**src/rtl/hqc_msg_serializer.sv**
```systemverilog
// Captures the HQC decoded message in one cycle and streams it as 64-bit words over valid/ready.
// Optional HQC_MSG_SER_CLEAR_EN: zeroize holding register after last transfer and on flush_i.
module hqc_msg_serializer #(
  parameter int PARAM_SECURITY = 128,
  parameter int PARAM_K        = (PARAM_SECURITY == 128) ? 16 :
                                 (PARAM_SECURITY == 192) ? 24 :
                                 (PARAM_SECURITY == 256) ? 32 : 31,
  parameter int DIN_W          = 8 * PARAM_K,
  parameter int DOUT_W         = 64,
  parameter int NWORDS         = (PARAM_K + 7) / 8
) (
  input  logic              clk_i,
  input  logic              rst_ni,
  input  logic [DIN_W-1:0]  din_i,
  input  logic              din_valid_i,
  input  logic              flush_i,
  output logic              busy_o,
  output logic [DOUT_W-1:0] dout_o,
  output logic [7:0]        dout_keep_o,
  output logic              dout_valid_o,
  input  logic              dout_ready_i,
  output logic              dout_last_o,
  output logic              ovf_o
);

  localparam int IDX_W = (NWORDS > 1) ? $clog2(NWORDS) : 1;
  // Pad to a power-of-two word count so every idx value selects in range.
  localparam int PAD_W = (1 << IDX_W) * DOUT_W;
  localparam int REM   = PARAM_K % 8;
  localparam logic [7:0] LAST_KEEP = (REM == 0) ? 8'hFF : 8'((1 << REM) - 1);

  typedef enum logic {IDLE, SEND} state_t;

  state_t           state, state_nxt;
  logic [IDX_W-1:0] idx;
  logic [DIN_W-1:0] hold;
  logic [PAD_W-1:0] hold_pad;
  logic             ovf;
  logic             xfer;
  logic             last_word;

  assign last_word = (idx == IDX_W'(NWORDS - 1));
  assign xfer      = (state == SEND) && dout_ready_i;
  assign hold_pad  = PAD_W'(hold);

  always_ff @(posedge clk_i or negedge rst_ni) begin
    if (!rst_ni) state <= IDLE;
    else         state <= state_nxt;
  end

  always_comb begin
    state_nxt = state;
    if (flush_i) begin
      state_nxt = IDLE;
    end else begin
      case (state)
        IDLE:    if (din_valid_i)        state_nxt = SEND;
        SEND:    if (xfer && last_word)  state_nxt = IDLE;
        default:                         state_nxt = IDLE;
      endcase
    end
  end

  always_comb begin
    busy_o       = (state == SEND);
    dout_valid_o = busy_o;
    dout_o       = '0;
    dout_keep_o  = 8'h00;
    dout_last_o  = 1'b0;
    if (busy_o) begin
      dout_o      = hold_pad[idx*DOUT_W +: DOUT_W];
      dout_keep_o = last_word ? LAST_KEEP : 8'hFF;
      dout_last_o = last_word;
    end
  end

  assign ovf_o = ovf;

  always_ff @(posedge clk_i or negedge rst_ni) begin
    if (!rst_ni) begin
      idx <= '0;
      ovf <= 1'b0;
    end else if (flush_i) begin
      idx <= '0;
      ovf <= 1'b0;
    end else begin
      if (state == IDLE && din_valid_i) idx <= '0;
      else if (xfer)                    idx <= last_word ? '0 : idx + 1'b1;
      // A pulse during SEND (including the last-transfer cycle) is dropped and flagged.
      if (state == SEND && din_valid_i) ovf <= 1'b1;
    end
  end

  always_ff @(posedge clk_i or negedge rst_ni) begin
    if (!rst_ni) begin
      hold <= '0;
    end else if (flush_i) begin
`ifdef HQC_MSG_SER_CLEAR_EN
      hold <= '0;
`else
      hold <= hold;
`endif
    end else if (state == IDLE && din_valid_i) begin
      hold <= din_i;
    end else if (xfer && last_word) begin
`ifdef HQC_MSG_SER_CLEAR_EN
      hold <= '0;
`else
      hold <= hold;
`endif
    end
  end

endmodule

```
**config.mk**
```make
export PLATFORM = asap7
export DESIGN_NAME = hqc_msg_serializer
export DESIGN_NICKNAME = d
export VERILOG_FILES = /design/src/rtl/hqc_msg_serializer.sv
export SDC_FILE = /design/constraint.sdc
export NUM_CORES = 1
export LEC_CHECK = 0
export ABC_AREA = 1
export BUFFER_PORTS_ARGS = -buffer_cell BUFx2_ASAP7_75t_R
export CORE_MARGIN = 0.75
export CORE_UTILIZATION = 40
export CORNER = BC
export DETAILED_ROUTE_END_ITERATION = 8
export PLACE_DENSITY_LB_ADDON = 0.15
export SLEW_MARGIN = 20
export SYNTH_ARGS = -nofsm -noshare
export SYNTH_HDL_FRONTEND = slang
export SYNTH_SLANG_ARGS = --single-unit
```
**constraint.sdc**
```tcl
# times in ps, capacitances in fF
create_clock -name clk_i -period 205 [get_ports clk_i]
set_clock_uncertainty 10 [all_clocks]
set_input_delay 10.25 -clock clk_i [delete_from_list [all_inputs] [get_ports clk_i]]
set_output_delay 10.25 -clock clk_i [all_outputs]
set_load 5 [all_outputs]
```
**asap7_excerpts/config.mk**
```make
# Excerpt of asap7/config.mk
# The design's config.mk overrides what is set with ?=.
export DONT_USE_CELLS          = *x1p*_ASAP7* *xp*_ASAP7*
export DONT_USE_CELLS          += SDF* ICG*
export IO_PLACER_H             ?= M4
export IO_PLACER_V             ?= M5
export PLACE_DENSITY ?= 0.60
export MIN_ROUTING_LAYER       ?= M2
export MIN_CLK_ROUTING_LAYER   ?= M4
export MAX_ROUTING_LAYER       ?= M7
```
**asap7_excerpts/tech.lef**
```lef
# Excerpt of asap7/lef/asap7_tech_1x_201209.lef
LAYER M2
  TYPE ROUTING ;
  DIRECTION HORIZONTAL ;
  WIDTH 0.018 ;
  PITCH 0.045 0.036 ;
END M2
LAYER M3
  TYPE ROUTING ;
  DIRECTION VERTICAL ;
  PITCH 0.036 ;
  WIDTH 0.018 ;
END M3
LAYER M4
  TYPE ROUTING ;
  DIRECTION HORIZONTAL ;
  PITCH 0.048 ;
  WIDTH 0.024 ;
END M4
LAYER M5
  TYPE ROUTING ;
  DIRECTION VERTICAL ;
  PITCH 0.048 ;
  WIDTH 0.024 ;
END M5
LAYER M6
  TYPE ROUTING ;
  DIRECTION HORIZONTAL ;
  PITCH 0.064 ;
  WIDTH 0.032 ;
END M6
LAYER M7
  TYPE ROUTING ;
  DIRECTION VERTICAL ;
  PITCH 0.064 ;
  WIDTH 0.032 ;
  TYPE ROUTING ;
  DIRECTION VERTICAL ;
END M7
# Excerpt of asap7/lef/asap7sc7p5t_28_R_1x_220121a.lef
SITE asap7sc7p5t
  CLASS CORE ;
  SIZE 0.054 BY 0.270 ;
END asap7sc7p5t
```
**asap7_excerpts/setRC.tcl**
```tcl
# Excerpt of asap7/setRC.tcl
# Resistance in kohm and capacitance in fF, per um of wire. Final timing uses extracted values instead.
set_layer_rc -layer M2 -resistance 4.62311E-02 -capacitance 1.84542E-01
set_layer_rc -layer M3 -resistance 3.63251E-02 -capacitance 1.53955E-01
set_layer_rc -layer M4 -resistance 2.03083E-02 -capacitance 1.89434E-01
set_layer_rc -layer M5 -resistance 1.93005E-02 -capacitance 1.71593E-01
set_layer_rc -layer M6 -resistance 1.18619E-02 -capacitance 1.76146E-01
set_layer_rc -layer M7 -resistance 1.25311E-02 -capacitance 1.47030E-01
set_wire_rc -signal -resistance 3.23151E-02 -capacitance 1.73323E-01
set_wire_rc -clock -resistance 5.13971E-02 -capacitance 1.44549E-01
```
**asap7_excerpts/cells.lib**
```liberty
/* Parts of the Liberty data used for synthesis and timing (excerpt, values as in the source).
   Cells: for some kinds of gate, the type with the most instances after synthesis. Some cells of
   the worst setup path after synthesis are included. Some of that path's arcs have their delay
   table, with only the index points near the path's slews and loads. Further tables are examples,
   with their first few index points only. All files have the units and conditions of the first.
   Other cells, attributes and tables are omitted. */
/* asap7/lib/NLDM/asap7sc7p5t_AO_RVT_FF_nldm_211120.lib.gz */
library (asap7sc7p5t_AO_RVT_FF_nldm_211120) {
  delay_model : table_lookup;
  capacitive_load_unit (1,ff);
  leakage_power_unit : "1pW";
  time_unit : "1ps";
  voltage_unit : "1V";
  nom_temperature : 0;
  nom_voltage : 0.77;
  operating_conditions (PVT_0P77V_0C) {
    process : 1;
    temperature : 0;
    voltage : 0.77;
  }
  lu_table_template (delay_template_7x7_x1) {
    variable_1 : input_net_transition;
    variable_2 : total_output_net_capacitance;
  }
  cell (AOI211x1_ASAP7_75t_R) {
    area : 0.17496;
    leakage_power () {
      value : 49.4074;
    }
    pin (Y) {
      direction : output;
      function : "(!A1 * !B * !C) + (!A2 * !B * !C)";
      max_capacitance : 46.08;
      timing () {
        related_pin : "A1";
        timing_sense : negative_unate;
        timing_type : combinational;
        cell_fall (delay_template_7x7_x1) {
          index_1 ("20, 40, 80");
          index_2 ("2.88, 5.76, 11.52");
          values ( \
            "22.98, 34.6337, 57.7447", \
            "26.8467, 38.7082, 61.7836", \
            "32.6533, 46.1589, 69.9087" \
          );
        }
      }
    }
    pin (A1) {
      direction : input;
      capacitance : 0.91577;
    }
    pin (A2) {
      direction : input;
      capacitance : 0.997;
    }
    pin (B) {
      direction : input;
      capacitance : 0.975073;
    }
    pin (C) {
      direction : input;
      capacitance : 1.05968;
    }
  }
}
/* asap7/lib/NLDM/asap7sc7p5t_INVBUF_RVT_FF_nldm_220122.lib.gz */
library (asap7sc7p5t_INVBUF_RVT_FF_nldm_211120) {
  lu_table_template (delay_template_7x7_x1) {
    variable_1 : input_net_transition;
    variable_2 : total_output_net_capacitance;
  }
  cell (BUFx2_ASAP7_75t_R) {
    area : 0.0729;
    pin (Y) {
      direction : output;
      function : "A";
      max_capacitance : 92.16;
      timing () {
        related_pin : "A";
        timing_sense : positive_unate;
        timing_type : combinational;
        cell_rise (delay_template_7x7_x1) {
          index_1 ("5, 10, 20");
          index_2 ("2.88, 5.76, 11.52");
          values ( \
            "15.1458, 19.2469, 27.0069", \
            "16.6819, 20.7855, 28.5441", \
            "19.4002, 23.4934, 31.2509" \
          );
        }
      }
    }
    pin (A) {
      direction : input;
      capacitance : 0.577042;
    }
  }
  cell (BUFx3_ASAP7_75t_R) {
    area : 0.08748;
    pin (Y) {
      direction : output;
      function : "A";
      max_capacitance : 92.16;
      timing () {
        related_pin : "A";
        timing_sense : positive_unate;
        timing_type : combinational;
        cell_rise (delay_template_7x7_x1) {
          index_1 ("5, 10, 20, 40");
          index_2 ("5.76, 11.52");
          values ( \
            "16.1685, 21.4832", \
            "17.6644, 22.9715", \
            "20.3944, 25.6585", \
            "24.0605, 29.4169" \
          );
        }
      }
    }
    pin (A) {
      direction : input;
      capacitance : 0.693513;
    }
  }
  cell (INVx1_ASAP7_75t_R) {
    area : 0.04374;
    leakage_power () {
      value : 32.6162;
    }
    pin (Y) {
      direction : output;
      function : "!A";
      max_capacitance : 46.08;
      timing () {
        related_pin : "A";
        timing_sense : negative_unate;
        timing_type : combinational;
        cell_rise (delay_template_7x7_x1) {
          index_1 ("20, 40");
          index_2 ("0.72, 1.44");
          values ( \
            "8.68634, 11.5546", \
            "11.5826, 15.3862" \
          );
        }
      }
    }
    pin (A) {
      direction : input;
      capacitance : 0.683716;
    }
  }
}
/* asap7/lib/NLDM/asap7sc7p5t_OA_RVT_FF_nldm_211120.lib.gz */
library (asap7sc7p5t_OA_RVT_FF_nldm_211120) {
  cell (OAI21x1_ASAP7_75t_R) {
    area : 0.11664;
    leakage_power () {
      value : 91.5746;
    }
    pin (Y) {
      direction : output;
      function : "(!A1 * !A2) + (!B)";
      max_capacitance : 46.08;
    }
    pin (A1) {
      direction : input;
      capacitance : 1.23921;
    }
    pin (A2) {
      direction : input;
      capacitance : 1.07892;
    }
    pin (B) {
      direction : input;
      capacitance : 1.37889;
    }
  }
}
/* asap7/lib/NLDM/asap7sc7p5t_SIMPLE_RVT_FF_nldm_211120.lib.gz */
library (asap7sc7p5t_SIMPLE_RVT_FF_nldm_250407) {
  cell (AND2x2_ASAP7_75t_R) {
    area : 0.08748;
    cell_leakage_power : 91.3895;
    leakage_power () {
      value : 91.3895;
    }
    pin (Y) {
      direction : output;
      function : "(A * B)";
      max_capacitance : 92.16;
    }
    pin (A) {
      direction : input;
      capacitance : 0.565527;
    }
    pin (B) {
      direction : input;
      capacitance : 0.577011;
    }
  }
}
/* asap7/lib/NLDM/asap7sc7p5t_SEQ_RVT_FF_nldm_220123.lib */
library (asap7sc7p5t_SEQ_RVT_FF_nldm_220123) {
  lu_table_template (delay_template_7x7) {
    variable_1 : input_net_transition;
    variable_2 : total_output_net_capacitance;
  }
  power_lut_template (passive_power_template_7x1) {
    variable_1 : input_transition_time;
  }
  cell (DFFASRHQNx1_ASAP7_75t_R) {
    area : 0.37908;
    leakage_power () {
      value : 190.671;
    }
    pin (QN) {
      direction : output;
      function : "IQN";
      max_capacitance : 46.08;
      timing () {
        related_pin : "CLK";
        timing_sense : non_unate;
        timing_type : rising_edge;
        cell_fall (delay_template_7x7) {
          index_1 ("5, 10, 20");
          index_2 ("1.44, 2.88");
          values ( \
            "40.4407, 46.7566", \
            "41.9779, 48.2945", \
            "44.7739, 51.0991" \
          );
        }
      }
    }
    pin (CLK) {
      direction : input;
      capacitance : 0.503152;
      internal_power () {
        when : "(!D * !RESETN * !SETN * !QN)";
        rise_power (passive_power_template_7x1) {
          index_1 ("5, 10, 20");
          values ( \
            "0.3345, 0.32966, 0.324972" \
          );
        }
      }
    }
    pin (D) {
      direction : input;
      capacitance : 0.623429;
    }
    pin (RESETN) {
      direction : input;
      capacitance : 0.802909;
    }
    pin (SETN) {
      direction : input;
      capacitance : 1.16446;
    }
    ff (IQN,IQNN) {
      clear : "!SETN";
      clocked_on : "CLK";
      next_state : "!D";
      preset : "!RESETN";
    }
  }
}
```
# Cells and area after synthesis, for the excerpt's cell types
# synth_cells_by_type
cell,n,total_area_um2
INVx1,260,11.372
OAI21x1,258,30.093
DFFASRHQNx1,131,49.659
AND2x2,65,5.686
AOI211x1,64,11.197
BUFx2,21,1.531
BUFx3,17,1.487
types not in the excerpt (12),47,7.173
all cells,863,118.200

# Cell delays on the worst setup path before layout
# OpenSTA, ideal clock, no wires.
# synth_path_start
path_type,register to output
launch_clk_at_ps,0.0
# synth_arcs
cell,arc,edges,in_slew_ps,fanout,output_load_fF,cell_delay_ps,out_arrival_ps
DFFASRHQNx1,CLK to QN,rise to fall,0.0,4,2.41,43.2,43.2
INVx1,A to Y,fall to rise,24.3,2,1.27,11.7,54.8
BUFx3,A to Y,rise to rise,14.0,10,8.22,21.0,75.9
BUFx2,A to Y,rise to rise,19.5,10,9.07,27.8,103.7
AOI211x1,A1 to Y,rise to fall,29.8,1,5.00,33.5,137.2
# synth_capture
arrival_time_ps,137.2
t_required_ps,184.8
setup_slack_ps,47.5

==> results.json <==
{
  "status": "complete, but fails checks",
  "violations": "negative hold slack, negative setup slack",
  "setup_slack_ps": -18.5,
  "cts_sinks": 131,
  "whs_path_depth": 6,
  "synth.top_cells.by_count": "INVx1 (260), OAI21x1 (258), DFFASRHQNx1 (131)",
  "p_per_area_nw_per_um2": 18100,
  "relSlewSlack": 0.623,
  "hold_path_startpoint": "din_i[85]",
  "cts_buffer_depth": 2,
  "post_dp_cell_area_um2": 138,
  "wire_per_inst_um": 1.66,
  "cts_tree": "done",
  "synth_top_area_cell": "DFFASRHQNx1",
  "clock_latency_ps": 62,
  "overflow": 0,
  "synthArstFlopShare": 1.00,
  "fin_util": 0.651,
  "period_minus_slack_ps": 223,
  "drtAntennaViolNets": 0,
  "critPathKind": "register to register",
  "worst_r2r_path_depth": 7,
  "ir_drop_v": 0.00718,
  "start_kind": "register",
  "initial_core_util": 0.405,
  "dr_total_vias": 10929,
  "p_seq_frac": 0.318,
  "drt-pass1-iter-count": 4,
  "crit_path_end_kind": "register",
  "p_int_mw": 2.20,
  "critPathBufInv": 4,
  "clkTransAtPathRegs_ps": 12,
  "synth_flop_cell": "DFFASRHQNx1",
  "max_freq_mhz": 4480,
  "wl_mm": 3.17,
  "coreArea_um2": 292,
  "place_ws_ps": 29.8,
  "die_width_um": 18.7,
  "stdcell_count": 1912,
  "nFillCells": 1489,
  "worstReg2RegEnd": "hold[127]",
  "synth.avg_cell_area_um2": 0.137,
  "io-pin-count": 209,
  "gp_congestion": 0.527,
  "post-route-cell-area_um2": 190,
  "syn2layout_area_growth_pct": 60.9,
  "hpwl_mm": 1.75,
  "grt_pass1_vias": 9433,
  "path_cells": "BUFx6f > BUFx6f > NAND2x2 > BUFx24 > OAI21x1 > OAI21x1 > BUFx2",
  "rsz0062_at_grt": "yes",
  "die_area_um2": 349,
  "critPathMaxStageDelay_ps": 49,
  "synth_area_um2": 118,
  "grt_usage": 0.0994,
  "critical_path.top_delay_family": "buffers and inverters",
  "m4_usage": 0.0224,
  "ys_types": 19,
  "worstMarginPinSlew_ps": 121,
  "worstHoldPathType": "primary input to register",
  "swShare": 0.359,
  "holdPathEnd": "hold[85]",
  "drt_iter0_drc": 208,
  "setup_violations": 99,
  "cap_violations": 0,
  "ys_seq_area_frac": 0.420,
  "timing.rr.start": "busy_o",
  "finalCritPeriodShare": 1.09,
  "grt_first_pass_wirelength_mm": 4.43,
  "synth_cells": 863,
  "busiest_layer": "M2",
  "ff2ff_setup_slack_ps": -18,
  "synth_top_cell_area_share": 0.420,
  "leakagePower_nw": 92.3,
  "cp_slowest_cell": "DFFASRHQNx1",
  "yosys.cell_count.top_type": "INVx1",
  "arrival_ps": 260,
  "ys_seq_elements": 131,
  "antenna_cells": 0,
  "final_nets": 1906,
  "cts_htree_levels": 4,
  "grt_max_degree": 50,
  "worst-path-max-fanout": 47,
  "grtUsagem2": 0.223,
  "cts_made_buffers": 17,
  "drc": 0,
  "portBuffers": 208,
  "fp.dieH_um": 18.7,
  "power.switching_mw": 1.23,
  "drive_above_1_share": 0.525,
  "yosysWarnings": 1,
  "finalHoldViolCount": 57,
  "dp_cells": 1280,
  "rows": 63,
  "comb_power_share": 0.387,
  "whs_ps": -14.9,
  "root_buffer": "BUFx4",
  "cp_data_required_time_ps": 242,
  "synth_area_leaders": "DFFASRHQNx1 (42%), OAI21x1 (25%), INVx1 (9.6%)",
  "vias_per_cell": 5.72,
  "p_clk_frac": 0.295,
  "maxSlewViolCount": 0,
  "use_m3": 0.212
}
==> worst max path at each step <==
stage | startpoint | to | slack (ps) | depth (start not counted)
final | busy_o | hold[127] | -18 | 7
after global routing | idx | dout_o[29] | -22 | 5
after CTS | idx | dout_o[12] | -15 | 5
after detailed placement | busy_o | hold[118] | 30 | 4
after global placement | busy_o | hold[118] | 31 | 4
after floorplan | idx | dout_o[37] | 48 | 4
==> cell families after synthesis <==
kind of cell / synth area share
other cells: 0.000370
compound gates: 0.350
buf+inv: 0.173
flops: 0.420
simple gates: 0.0562
==> flip-flops by register name (all words and copies together), names as in the netlist <==
register / count
busy_o: 1
idx: 1
ovf_o: 1
hold: 128
==> layer usage <==
layer	routed length, µm	vias up	share of wire
M7	0	-	0
M6	0	0	0
M5	103	0	0.032
M4	256	133	0.081
M3	1680	602	0.53
M2	1130	5854	0.36
M1	-	4340	-
==> repair_timing <==
item,4_1_cts,5_1_grt
setup buffers,3,3
pin swaps,0,5
hold endpoints to repair,262,132
gates cloned,2,6
setup endpoints to repair,75,75
gates resized for setup,91,33
hold buffers,266,320
==> layout by cell type, fill, tap and decap left out, types with 4 or more instances in the layout <==
cell type    synthesis  routed
BUFx2               21     728
INVx1              260     258
OAI21x1            258     258
DFFASRHQNx1        131     131
TIEHIx1              1     131
BUFx3               17      74
AOI211x1            64      64
AND2x2              65      60
BUFx6f               8      21
BUFx10               0      17
BUFx12f             11       8
INVx5                0       6
AND2x4               0       5
NOR2x1               5       5
INVx4                0       4
==> through the flow <==
stage	hold WS (ps)	power [mW]	TNS, ps
3_3_place_gp	13.0	2.04	0
3_5_place_dp	13.3	2.04	0
2_1_floorplan	-16.7	1.88	0
4_1_cts	-52.3	3.25	-800
5_1_grt	-16.4	3.56	-1666
6_report	-14.9	3.44	-1124
==> layout make-up <==
class	instances	area (µm²)	area share
Clock buffer	20	3.85	0.0202
Multi-Input combinational cell	396	48.3	0.254
Tap cell	126	3.67	0.0193
Timing Repair Buffer	835	66.0	0.347
Clock inverter	12	1.36	0.00713
Sequential cell	131	49.7	0.261
Tie cell	131	5.73	0.0301
Inverter	261	11.6	0.0608
==> worst register-to-register path: stages (launching register included) <==
cell and delay (ps):
DFFASRHQNx1 49, BUFx6f 20, BUFx6f 14, NAND2x2 15
BUFx24 24, OAI21x1 50, OAI21x1 9, BUFx2 17
==> power by group through the flow <==
stage               Clock [mW]  Combinational (mW)  Sequential, mW
finish                    1.01                1.33            1.09
CTS                       1.03                1.13            1.09
floorplan                    0               0.788            1.09
global route              1.06                1.40            1.10
detailed placement           0               0.936            1.11
global placement             0               0.932            1.11
Power figures use the tool's default switching activity.
